## config.mk

```make
export PLATFORM = ihp-sg13g2
export DESIGN_NAME = oci_trace_packer
export DESIGN_NICKNAME = d
export VERILOG_FILES = /design/src/rtl/oci_trace_pkg.sv /design/src/rtl/oci_trace_word_fifo.sv /design/src/rtl/oci_trace_packer.sv
export SDC_FILE = /design/constraint.sdc
export NUM_CORES = 1
export LEC_CHECK = 0
export ABC_AREA = 1
export BUFFER_PORTS_ARGS = -buffer_cell sg13g2_buf_2
export CAP_MARGIN = 25
export CORE_AREA = 25 25 239 242
export CTS_CLUSTER_SIZE = 8
export DETAILED_ROUTE_END_ITERATION = 10
export DIE_AREA = 0 0 264 267
export MAX_ROUTING_LAYER = Metal4
export PLACE_DENSITY = 0.63
export SLEW_MARGIN = 20
export SYNTH_ARGS = -nofsm -noshare
export SYNTH_HDL_FRONTEND = slang
export SYNTH_HIERARCHICAL = 1
export SYNTH_SLANG_ARGS = --single-unit
```

## constraint.sdc

```tcl
create_clock -name clk -period 1.7 [get_ports clk]
set_input_delay 0.085 -clock clk [delete_from_list [all_inputs] [get_ports clk]]
set_output_delay 0.085 -clock clk [all_outputs]
set_load 0.02 [all_outputs]
```

## src/rtl/oci_trace_pkg.sv

```systemverilog
// Shared types and defaults for the OCI trace packer: FSM state encoding,
// default geometry and the item-count width helper.
package oci_trace_pkg;

    typedef enum logic [1:0] {
        ST_RUN   = 2'd0,
        ST_FLUSH = 2'd1,
        ST_DRAIN = 2'd2,
        ST_ENDED = 2'd3
    } oci_state_e;

    localparam int DEF_ITEM_W         = 6;
    localparam int DEF_ITEMS_PER_WORD = 5;
    localparam int DEF_FIFO_DEPTH     = 4;

    // Count field must hold 0..items_per_word inclusive.
    function automatic int cnt_width(input int items_per_word);
        return $clog2(items_per_word + 1);
    endfunction

endpackage

```

## src/rtl/oci_trace_word_fifo.sv

```systemverilog
// Small FIFO of packed trace words (data and item count concatenated);
// head entry is read straight from the storage registers and forced to 0 when empty.
module oci_trace_word_fifo #(
    parameter int WIDTH = 33,
    parameter int DEPTH = 4
) (
    input  logic             clk,
    input  logic             reset_n,
    input  logic             push,
    input  logic [WIDTH-1:0] push_data,
    input  logic             pop,
    output logic             head_valid,
    output logic [WIDTH-1:0] head_data,
    output logic             full,
    output logic             empty
);

    localparam int AW = $clog2(DEPTH);

    logic [WIDTH-1:0] mem [DEPTH];
    logic [AW:0]      wr_ptr;
    logic [AW:0]      rd_ptr;
    logic             do_push;
    logic             do_pop;

    // Extra pointer bit distinguishes full from empty when the indices match.
    assign empty   = (wr_ptr == rd_ptr);
    assign full    = (wr_ptr[AW] != rd_ptr[AW]) && (wr_ptr[AW-1:0] == rd_ptr[AW-1:0]);
    assign do_pop  = pop && !empty;
    assign do_push = push && (!full || do_pop);

    always_ff @(posedge clk) begin
        if (!reset_n) begin
            wr_ptr <= '0;
            rd_ptr <= '0;
            for (int i = 0; i < DEPTH; i++) begin
                mem[i] <= '0;
            end
        end else begin
            if (do_push) begin
                mem[wr_ptr[AW-1:0]] <= push_data;
                wr_ptr              <= wr_ptr + (AW+1)'(1);
            end
            if (do_pop) begin
                rd_ptr <= rd_ptr + (AW+1)'(1);
            end
        end
    end

    assign head_valid = !empty;
    assign head_data  = empty ? '0 : mem[rd_ptr[AW-1:0]];

endmodule

```

## src/rtl/oci_trace_packer.sv

```systemverilog
// Packs narrow OCI trace items into wide words, queues them toward the trace sink
// and runs the end-of-test flush (RUN -> FLUSH -> DRAIN -> ENDED).
module oci_trace_packer
    import oci_trace_pkg::*;
#(
    parameter  int ITEM_W         = DEF_ITEM_W,
    parameter  int ITEMS_PER_WORD = DEF_ITEMS_PER_WORD,
    parameter  int FIFO_DEPTH     = DEF_FIFO_DEPTH,
    parameter  int MODE_DROP      = 0,
    parameter  int DROP_W         = 16,
    localparam int CNT_W          = cnt_width(ITEMS_PER_WORD),
    localparam int WORD_W         = ITEM_W * ITEMS_PER_WORD
) (
    input  logic              clk,
    input  logic              reset_n,
    input  logic              item_valid,
    input  logic [ITEM_W-1:0] item_data,
    output logic              item_ready,
    input  logic              test_ending,
    output logic              out_valid,
    input  logic              out_ready,
    output logic [WORD_W-1:0] out_data,
    output logic [CNT_W-1:0]  out_count,
    output logic              test_has_ended,
    output logic [DROP_W-1:0] drop_count,
    output logic [1:0]        state_dbg
);

    // Handshakes: a transfer happens on a rising edge where valid && ready are both
    // high; valid never waits on ready, and item_ready never depends on out_ready.

    localparam logic [CNT_W-1:0] LAST_SLOT = CNT_W'(ITEMS_PER_WORD - 1);
    localparam logic [CNT_W-1:0] FULL_CNT  = CNT_W'(ITEMS_PER_WORD);

    oci_state_e              state, state_nxt;
    logic [WORD_W-1:0]       pack, pack_nxt;
    logic [CNT_W-1:0]        cnt, cnt_nxt;
    logic [DROP_W-1:0]       drops, drops_nxt;
    logic                    fifo_push;
    logic [CNT_W+WORD_W-1:0] fifo_wdata;
    logic [CNT_W+WORD_W-1:0] fifo_head;
    logic                    fifo_full;
    logic                    fifo_empty;
    logic                    accept;
    logic                    completes;
    logic [WORD_W-1:0]       item_placed;

    assign item_ready  = reset_n && (state == ST_RUN) &&
                         ((MODE_DROP != 0) || (cnt < LAST_SLOT) || !fifo_full);
    assign accept      = item_valid && item_ready;
    assign completes   = accept && (cnt == LAST_SLOT);
    // Target slot is always zero in the pack register, so OR-ing is safe.
    assign item_placed = WORD_W'(item_data) << (cnt * ITEM_W);

    always_comb begin
        state_nxt  = state;
        pack_nxt   = pack;
        cnt_nxt    = cnt;
        drops_nxt  = drops;
        fifo_push  = 1'b0;
        fifo_wdata = '0;
        case (state)
            ST_RUN: begin
                if (completes) begin
                    if (!fifo_full) begin
                        fifo_push  = 1'b1;
                        fifo_wdata = {FULL_CNT, pack | item_placed};
                        pack_nxt   = '0;
                        cnt_nxt    = '0;
                    end else if (drops != '1) begin
                        drops_nxt = drops + DROP_W'(1);
                    end
                end else if (accept) begin
                    pack_nxt = pack | item_placed;
                    cnt_nxt  = cnt + CNT_W'(1);
                end
                if (test_ending) begin
                    state_nxt = ST_FLUSH;
                end
            end
            ST_FLUSH: begin
                if (cnt == '0) begin
                    state_nxt = ST_DRAIN;
                end else if (!fifo_full) begin
                    fifo_push  = 1'b1;
                    fifo_wdata = {cnt, pack};
                    pack_nxt   = '0;
                    cnt_nxt    = '0;
                    state_nxt  = ST_DRAIN;
                end
            end
            ST_DRAIN: begin
                if (fifo_empty) begin
                    state_nxt = ST_ENDED;
                end
            end
            ST_ENDED: begin
                state_nxt = ST_ENDED;
            end
            default: begin
                state_nxt = ST_RUN;
            end
        endcase
    end

    always_ff @(posedge clk) begin
        if (!reset_n) begin
            state <= ST_RUN;
            pack  <= '0;
            cnt   <= '0;
            drops <= '0;
        end else begin
            state <= state_nxt;
            pack  <= pack_nxt;
            cnt   <= cnt_nxt;
            drops <= drops_nxt;
        end
    end

    oci_trace_word_fifo #(
        .WIDTH (CNT_W + WORD_W),
        .DEPTH (FIFO_DEPTH)
    ) u_fifo (
        .clk        (clk),
        .reset_n    (reset_n),
        .push       (fifo_push),
        .push_data  (fifo_wdata),
        .pop        (out_ready),
        .head_valid (out_valid),
        .head_data  (fifo_head),
        .full       (fifo_full),
        .empty      (fifo_empty)
    );

    assign out_count      = fifo_head[CNT_W+WORD_W-1:WORD_W];
    assign out_data       = fifo_head[WORD_W-1:0];
    assign test_has_ended = (state == ST_ENDED);
    assign drop_count     = drops;
    assign state_dbg      = state;

endmodule

```

==> results of run 1 <==
-- layout make-up --
| type | count | share of cell area, % |
|---|---|---|
| Clock buffer | 49 | 6.88 |
| Clock inverter | 15 | 0.374 |
| Inverter | 91 | 2.31 |
| Multi-Input combinational cell | 887 | 35.7 |
| Sequential cell | 175 | 39.3 |
| Tie cell | 191 | 6.34 |
| Timing Repair Buffer | 216 | 9.14 |
-- final timing paths --
kind | start | to | slack (ns) | cells after the start
worst min-delay path | item_data[3] | pack[3] | 0.04 | 5
worst max-delay path | u_fifo/wr_ptr[2] | u_fifo/mem[0][18] | 0.10 | 13
worst max register to register | u_fifo/wr_ptr[2] | u_fifo/mem[0][18] | 0.10 | 13
worst min register to register | u_fifo/mem[2][16] | u_fifo/mem[2][16] | 0.28 | 2
-- metrics by stage --
step	worst slack (ns)	std cells	util, %	hold WS, ns
final	0.104	1624	47.6	0.0392
after global routing	-0.00427	1624	47.6	0.0316
after CTS	0.0114	1618	47.4	0.00400
after detailed placement	-0.0126	1550	43.8	0.276
after global placement	0.0610	1550	43.8	0.273
after floorplan	0.0693	1447	-	0.238
-- placed cells by master (no fill, tap or decap), types with 4 or more instances in the layout --
master | netlist | final
a21oi_1 | 79 | 79
a22oi_1 | 33 | 33
buf_1 | 59 | 113
buf_16 | 1 | 16
buf_2 | 15 | 79
buf_4 | 4 | 10
buf_8 | 24 | 45
dfrbpq_1 | 175 | 172
inv_1 | 88 | 103
mux2_1 | 33 | 33
nand2_1 | 320 | 320
nand2_2 | 31 | 31
nand2b_1 | 45 | 45
nand3_1 | 180 | 180
nand4_1 | 4 | 4
nor2_1 | 109 | 108
nor2_2 | 4 | 5
nor2b_1 | 18 | 17
nor3_1 | 6 | 6
o21ai_1 | 8 | 8
tiehi | 2 | 175
tielo | 1 | 16
xnor2_1 | 6 | 6
-- per-layer routing --
metal	routed length, um	vias to the layer above
Metal1	-	4719
Metal2	19800	3864
Metal3	18100	151
Metal4	989	0
Metal5	0	-
-- critical path: stages (launching register included) --
cell and delay [ns]:
dfrbpq_1 0.21, xnor2_1 0.14, nor2_2 0.08, nand2_1 0.05, nand2_2 0.06, nor3_2 0.09, nand2_2 0.08, nand2b_2 0.07
nor2b_2 0.22, a21oi_2 0.14, buf_8 0.12, buf_2 0.11, nand2_1 0.05, nand2_1 0.05
-- what timing repair did --
action | in CTS | in global routing
gates cloned | 0 | 0
hold endpoints to repair | 8 | 0
setup buffers | 2 | 7
setup endpoints to repair | 17 | 141
hold buffers | 2 | 0
pin swaps | 0 | 5
resized for setup | 2 | 15
-- sequential cells by signal (all words and copies together), names as in the netlist, named ones only --
| signal | count |
|---|---|
| u_fifo/rd_ptr | 3 |
| u_fifo/mem | 132 |
| state_dbg | 2 |
| pack | 30 |
| u_fifo/wr_ptr | 3 |
| cnt | 3 |
-- cell families after synthesis --
| family | Yosys count |
|---|---|
| AOI/OAI and AO/OA | 125 |
| xor gates and xnor gates | 7 |
| buffers and inverters | 194 |
| DFF | 175 |
| muxes | 33 |
| other | 3 |
| and+or+nand+nor | 722 |
-- power by group through the flow --
stage	Clock (mW)	Combinational [mW]	Sequential (mW)
floorplan	0	0.385	5.66
global placement	0	0.511	5.66
detailed placement	0	0.513	5.66
CTS	4.26	0.518	5.61
global route	4.47	0.591	5.61
finish	4.22	0.531	5.61
==> qor.txt, run 1 <==
Status = finished with violations
Failing checks = max-fanout violations
TritonCTS Buffers = 49
Post-Syn Area per Cell = 14.4 um2
Simple-gate share of the synthesized area = 32.4%
Sw frac = 17.1%
Synth cell count leaders = nand2_1, nand3_1, dfrbpq_1
Seq/Total Area, Yosys = 47.3%
Combinational group share of total power = 5.1%
CP Class = register to register
Worst-margin pin slew = 0.361 ns
Fill count = 2,845
Area leader, netlist = dfrbpq_1
Post-route cell area = 21,900 um2
Nets@finish = 1,622
N_diodes = 0
Vias in the first global route = 9,045
ANT nets after route = 0
Residual DRC = 0
Worst path required time = 1.96 ns
DR pass1 iterations = 5
Site Rows = 57
Dpl cell area = 20,100 um2
Cell variety after synth = 31
RePlAce Congestion = 0.613
Top FF cell, synth = dfrbpq_1
Latest clock arrival within the worst-skew pair = 0.39 ns
Top-count cell post-synth = nand2_1
Busiest grt layer = Metal2
NetSw = 1.78 mW
Reg clk slew, reported paths = 0.03 ns
Tapcells = 0
Number of H-tree levels = 5
Reg power frac = 54.1%
CP arrival = 1.86 ns
Routing usage on Metal4 = 0.0121%
FMAX = 626 MHz
HP Class = input pin to register
Cells after Synth = 1,259
Die area = 70,500 um2
Mux share of post-synthesis cell area = 3.30%
Area Growth Syn to Fin = 20.6%
Multi-input logic area = 7800 um2
DPL Wire Length = 30,300 um
Crit path max fanout = 7
Die W = 264 um
Fin Setup TNS = 0 ns
CTS sink cnt = 175
Initial Utilization = 39.5%
Overall Power = 10.4 mW
Seq cells post-synth = 175
Xor and xnor fraction of the mapped netlist area = 0.561%
Maxcap violations = 0
Share of layout cells above drive strength 1 = 12.4%
Yosys warning count = 4
Hold Fails Final Rpt = 0
IO Pins = 65
Via/cell ratio = 5.38
Total number of vias = 8,734
GR Util All Layers = 10.1%
Core Area = 45,900 um2
Complex-gate fraction of the synthesized area = 6.73%
Power Density = 474 nW/um2
# setup viols final = 0
TritonCTS clock tree = done
Worst Setup End Kind = register
Die H = 267 um
Sequential Area = 8580 um2
Remaining global-route overflow = 0
Maximum VDD drop = 12.6 mV
Critical Path Start Type = register
Fin Clk Skew = 0.0206 ns
DRT Wirelength = 38,900 um
Crit path time final = 1.60 ns
First-pass GRT wire length = 60,100 um
Largest net degree at the start of global routing = 17
Initial DRC Count = 429
Slew Viols, Final = 0
Wire length per cell = 23.9 um
Max-slew headroom = 85.6%
Max-fanout violation count = 1
Period Utilization, post-route = 93.9%
Clock group share of total power = 40.7%
Synth top area cells = dfrbpq_1, nand2_1, nand3_1, nor2_1, a21oi_1
Area of the mapped netlist = 18,100 um2
Metal3 Usage GRT = 12.5%
P_int = 8.59 mW
Port-buffer cells = 48
Worst-case clock buffer depth = 3
Post-synth top area share = 47.3%
CTS Root Cell = buf_8
Leak = 1590 nW
Initial antenna violation count = 0
Largest family of logic cells by synthesized area = simple AND/OR/NAND/NOR gates
Metal2 global-route usage = 17.2%
(Power assumes the default switching activity.)
==> run 2, diff against run 1 <==
--- a/config.mk
+++ b/config.mk
@@ -5,15 +5,16 @@
 export SDC_FILE = /design/constraint.sdc
 export NUM_CORES = 1
 export LEC_CHECK = 0
-export ABC_AREA = 1
+export ABC_AREA = 0
 export BUFFER_PORTS_ARGS = -buffer_cell sg13g2_buf_2
 export CAP_MARGIN = 25
-export CORE_AREA = 25 25 239 242
+export CORE_AREA = 25 25 230 233
 export CTS_CLUSTER_SIZE = 8
 export DETAILED_ROUTE_END_ITERATION = 10
-export DIE_AREA = 0 0 264 267
+export DIE_AREA = 0 0 255 258
 export MAX_ROUTING_LAYER = Metal4
 export PLACE_DENSITY = 0.63
+export RECOVER_POWER = 25
 export SLEW_MARGIN = 20
 export SYNTH_ARGS = -nofsm -noshare
 export SYNTH_HDL_FRONTEND = slang
==> run 2 against run 1 <==
Against the previous run: non-clock buffer count fell by 20; largest power group unchanged; the run still ends with max-fanout violations unresolved; sequential power rose by 0.7%; clock skew fell by 0.011 ns; via count fell by 19%; critical endpoint is now out_data[15]; core utilization rose by 2.0 points; global-route usage fell by 0.76 points; worst setup slack got worse by 0.033 ns; sequential cell count did not move; critical path type is now register to output pin; area after synthesis fell by 8.7%; count of clock-buffer cells in the layout did not move.
==> qor.txt, run 2 <==
Status = finished with violations
Failing checks = max-fanout violations
Power Density = 511 nW/um2
Site Rows = 54
HP Class = input pin to register
Residual DRC = 0
Largest net degree at the start of global routing = 17
Largest regs = u_fifo/mem: 132 flops, pack: 30 flops
Fin Clk Skew = 0.00969 ns
Vias in the first global route = 7,511
CTS Root Cell = buf_8
Worst reg-to-reg setup slack = 0.09 ns
Largest Register = u_fifo/mem
Tapcells = 0
Max FFs per register = 132
Number of H-tree levels = 5
Reg clk slew, reported paths = 0.03 ns
Maxcap violations = 0
Seq cells post-synth = 175
N_diodes = 0
Top FF cell, synth = dfrbpq_1
Area of the mapped netlist = 16,500 um2
Simple-gate share of the synthesized area = 17.5%
FMAX = 614 MHz
Hold Slack = 0.168 ns
Initial antenna violation count = 0
CP Class = register to output pin
Synth cell count leaders = dfrbpq_1, o21ai_1, inv_1
Most frequent cells in the layout = dfrbpq_1, tiehi, inv_1
Post-place setup slack = 0.0530 ns
CTS sink cnt = 175
PnR worst setup slack = 0.0703 ns
Remaining global-route overflow = 0
# setup viols final = 0
Period Utilization, post-route = 95.9%
Total number of vias = 7,080
Hold Fails Final Rpt = 0
Worst-margin pin slew = 0.431 ns
Via/cell ratio = 5.51
Wire length per cell = 25.9 um
Post-layout util = 49.6%
Reg2reg path depth = 7
Xor and xnor fraction of the mapped netlist area = 0.526%
RePlAce Congestion = 0.603
Reg-to-Reg Start = u_fifo/rd_ptr[2]
CP arrival = 1.54 ns
GR Util All Layers = 9.33%
DRT Wirelength = 33,300 um
Share of layout cells above drive strength 1 = 16.2%
Post-Syn Area per Cell = 17.8 um2
Mux share of post-synthesis cell area = 11.5%
Cells after Synth = 927
Fill count = 2,423
Maximum VDD drop = 5.66 mV
Core Area = 41,700 um2
Initial DRC Count = 308
Worst path required time = 1.62 ns
Crit path max fanout = 7
Timing endpoint of the critical path = out_data[15]
Overall Power = 10.6 mW
Worst Setup End Kind = output pin
Area leader, netlist = dfrbpq_1
Critical Path Start Type = register
Complex-gate fraction of the synthesized area = 9.56%
TritonCTS Buffers = 49
Slew Viols, Final = 0
Post-synth top area share = 51.8%
Reg2reg end = u_fifo/mem[3][6]
Die H = 258 um
Yosys warning count = 4
ANT nets after route = 0
Initial Utilization = 39.6%
Synth top area cells = dfrbpq_1, mux4_1, o21ai_1, and2_1, nand3_1
Seq/Total Area, Yosys = 51.8%
Latest clock arrival within the worst-skew pair = 0.38 ns
Nets@finish = 1,282
Max-fanout violation count = 1
Crit path time final = 1.63 ns
DR pass1 iterations = 4
Largest family of logic cells by synthesized area = simple AND/OR/NAND/NOR gates
Leak = 1420 nW
Die area = 65,800 um2
DPL Wire Length = 25,400 um
IO Pins = 65
Top-count cell post-synth = dfrbpq_1
Area Growth Syn to Fin = 25.1%
Max-slew headroom = 82.8%
First-pass GRT wire length = 51,100 um
Cell variety after synth = 35
Die W = 255 um
TritonCTS clock tree = done
Worst-case clock buffer depth = 3
Port-buffer cells = 48
-- run 2: cell type report --
class | instances | area [um2] | share of cell area [%]
sequential | 175 | 8570 | 41.4
clock buffer | 49 | 1500 | 7.27
inverter | 99 | 553 | 2.67
tie | 191 | 1390 | 6.70
timing repair buffer | 196 | 1870 | 9.01
multi-input combinational | 559 | 6740 | 32.5
clock inverter | 15 | 81.6 | 0.394
-- run 2: report_power, final --
part / switching [mW] / internal, mW / total (mW)
clock: 1.38 / 2.82 / 4.20
combinational: 0.403 / 0.330 / 0.733
sequential: 0.0156 / 5.63 / 5.65
-- run 2: layer usage --
layer   vias up  GRT usage, %  wire [um]
Metal1     3788             -          -
Metal2     3203          16.2      17200
Metal3       89          11.3      15500
Metal4        0        0.0266        639
Metal5        -             -          0
-- run 2: worst min-delay path by stage --
stage | startpoint | endpoint | slack [ns] | cells past startpoint
after global routing | item_valid | u_fifo/mem[2][32] | 0.17 | 5
final | item_valid | u_fifo/mem[0][32] | 0.17 | 5
after CTS | item_valid | cnt[0] | 0.14 | 5
after floorplan | item_data[0] | pack[0] | 0.18 | 2
after detailed placement | pack[25] | pack[25] | 0.27 | 2
after global placement | pack[24] | pack[24] | 0.27 | 2
-- run 2: timing repair --
action | 4_1_cts | 5_1_grt
hold buffers | 9 | 0
pin swaps | 0 | 3
endpoints found under the setup margin | 26 | 114
endpoints found under the hold margin | 27 | 0
setup buffers | 0 | 10
cloned | 0 | 0
resized for setup | 3 | 27
-- run 2: kinds of logic (layout without fill, tap and decap cells) --
kind of cell              after synthesis  count (layout)
and+or+nand+nor                       327             327
buffers and inverters                 190             359
DFF                                   175             175
AOI/OAI and AO/OA                     157             157
muxes                                  69              69
xor gates and xnor gates                6               6
other                                   3             191
-- run 2: per-stage QoR --
step / setup TNS (ns) / area, um2 / cells
after floorplan: -2.88 / 18400 / 1115
after global placement: 0 / 18800 / 1201
after detailed placement: 0 / 18800 / 1201
after CTS: 0 / 20500 / 1274
after global routing: -0.0106 / 20700 / 1284
final: 0 / 20700 / 1284
-- run 2: worst max-delay path, cell delays in order, from the launching register on --
cell	delay, ns
dfrbpq_1	0.18
buf_2	0.19
buf_1	0.31
mux4_1	0.31
and2_1	0.09
buf_2	0.09
==> run 3, diff against run 2 <==
--- a/config.mk
+++ b/config.mk
@@ -15,6 +15,7 @@
 export MAX_ROUTING_LAYER = Metal4
 export PLACE_DENSITY = 0.63
 export RECOVER_POWER = 25
+export REMOVE_ABC_BUFFERS = 1
 export SLEW_MARGIN = 20
 export SYNTH_ARGS = -nofsm -noshare
 export SYNTH_HDL_FRONTEND = slang
==> run 3 against run 2 <==
Against the previous run: the run still ends with max-fanout violations unresolved; clock power is essentially flat; routed wire length rose by 0.35%; hold slack lost 0.15 ns; sequential share of layout area is 0.33 points higher; core utilization is 0.39 points lower; non-clock buffer count decreased by 2; register-to-register slack got worse by 0.03 ns; global-route usage is essentially flat; first-iteration DRC count is 8.4% lower; total power up 0.11%; highest routed layer unchanged.
==> qor.txt, run 3 (synthesized netlist as in run 2, its figures left out) <==
Status = finished with violations
Failing checks = max-fanout violations
Tapcells = 0
Worst path required time = 1.95 ns
Reg clk slew, reported paths = 0.03 ns
Reg-to-Reg Start = u_fifo/wr_ptr[1]
Power Density = 516 nW/um2
Fin Setup TNS = 0 ns
Crit path max fanout = 8
Vias in the first global route = 7,546
Wire length per cell = 26.0 um
Maxcap violations = 0
Worst-margin pin slew = 0.399 ns
Site Rows = 54
DR pass1 iterations = 4
Start point of the worst min-delay path = reset_n
Area Growth Syn to Fin = 24.2%
Total number of vias = 7,063
Number of H-tree levels = 5
Clock group share of total power = 39.6%
Largest net degree at the start of global routing = 17
FMAX = 608 MHz
Max-slew headroom = 84.1%
Fin Clk Skew = 0.00709 ns
Initial DRC Count = 282
Hold Fails Final Rpt = 0
Initial Utilization = 39.6%
# setup viols final = 0
First-pass GRT wire length = 51,200 um
Share of layout cells above drive strength 1 = 13.9%
Most frequent cells in the layout = tiehi, dfrbpq_1, inv_1
Nets@finish = 1,280
Residual DRC = 0
Worst reg-to-reg setup slack = 0.06 ns
Die area = 65,800 um2
Worst Setup End Kind = register
N_diodes = 0
Slew Viols, Final = 0
RSZ-0062 raised after global routing = yes
ANT nets after route = 0
Combinational group share of total power = 7.0%
Most common cell after layout, fill and taps aside = tiehi
Reg power frac = 53.4%
Worst setup path start = u_fifo/wr_ptr[1]
PnR worst setup slack = 0.0561 ns
Crit path time final = 1.64 ns
CTS Root Cell = buf_8
RePlAce Congestion = 0.584
HP Class = input pin to register
Leak = 1430 nW
NetSw = 1.80 mW
Maximum VDD drop = 20.7 mV
Worst hold path depth = 3
TritonCTS Buffers = 49
GR Util All Layers = 9.36%
Port-buffer cells = 48
Critical Path Start Type = register
IO Pins = 65
Latest clock arrival within the worst-skew pair = 0.38 ns
Max-fanout violation count = 1
Via/cell ratio = 5.51
Initial antenna violation count = 0
Post-place setup slack = 0.0163 ns
Reg2reg end = u_fifo/mem[1][21]
Max FFs per register = 132
Reg2reg path depth = 12
Remaining global-route overflow = 0
DPL Wire Length = 25,300 um
Largest Register = u_fifo/mem
Core Area = 41,700 um2
TritonCTS clock tree = done
CP arrival = 1.90 ns
DRT Wirelength = 33,400 um
CP Class = register to register
Worst-case clock buffer depth = 3
P_int = 8.79 mW
Die W = 255 um
Period Utilization, post-route = 96.7%
WHS Endpoint = state_dbg[1]
Largest regs = u_fifo/mem: 132 flops, pack: 30 flops
CTS sink cnt = 175
Sw frac = 17.0%
Die H = 258 um
Fill count = 2,413
## run 3: layer usage
| layer | vias up | global-route usage (%) | wire length, um |
|---|---|---|---|
| Metal1 | 3783 | - | - |
| Metal2 | 3179 | 16.7 | 18000 |
| Metal3 | 101 | 10.9 | 14700 |
| Metal4 | 0 | 0.0466 | 694 |
| Metal5 | - | - | 0 |
## run 3: power by group through the flow
| stage | Combinational, mW | Clock (mW) | Sequential (mW) |
|---|---|---|---|
| after floorplan | 0.418 | 0 | 5.75 |
| after detailed placement | 0.696 | 0 | 5.70 |
| after CTS | 0.715 | 4.23 | 5.65 |
| after global placement | 0.694 | 0 | 5.70 |
| final | 0.742 | 4.20 | 5.65 |
| after global routing | 0.805 | 4.44 | 5.65 |
## run 3: worst max-delay path: stages, from the launching register on
cell	delay, ns
dfrbpq_1	0.19
xor2_1	0.17
nor3_2	0.07
nor2_2	0.06
nand2_1	0.07
a21o_1	0.16
inv_4	0.06
nand2_1	0.07
nor4_2	0.17
buf_2	0.14
buf_8	0.09
buf_8	0.10
mux2_1	0.17
## run 3: metrics by stage
step	power [mW]	cell area, um2	utilization [%]	hold slack, ns	instances
final	10.6	20500	49.2	0.0163	1282
after CTS	10.6	20300	48.6	0.00757	1273
after global routing	10.9	20500	49.2	0.0228	1282
after floorplan	6.16	17000	-	0.181	1024
after detailed placement	6.40	18600	44.5	0.268	1201
after global placement	6.40	18600	44.5	0.266	1201
## run 3: final cells by class
cell class / instances / area [um2] / share of cell area (%)
tie cells: 191 / 1390 / 6.75
flip-flops and latches: 175 / 8570 / 41.7
clock buffers: 49 / 1500 / 7.32
repair buffers: 194 / 1900 / 9.25
clock inverters: 15 / 81.6 / 0.398
multi-input cells: 559 / 6550 / 31.9
inverters: 99 / 544 / 2.65
## run 3: what timing repair did
| action | 4_1_cts | 5_1_grt |
|---|---|---|
| setup endpoints to repair | 28 | 136 |
| endpoints found under the hold margin | 25 | 0 |
| hold buffers | 8 | 0 |
| pin swaps | 0 | 6 |
| gates resized for setup | 5 | 45 |
| setup buffers | 0 | 9 |
## run 3: how the worst max path moves through the flow
stage / to / slack, ns / depth (start not counted)
after floorplan: u_fifo/mem[1][0] / -1.16 / 9
after global placement: u_fifo/mem[3][6] / 0.07 / 12
after detailed placement: u_fifo/mem[2][26] / 0.02 / 11
after CTS: u_fifo/mem[3][2] / 0.01 / 12
after global routing: u_fifo/mem[1][21] / -0.03 / 12
final: u_fifo/mem[1][21] / 0.06 / 12
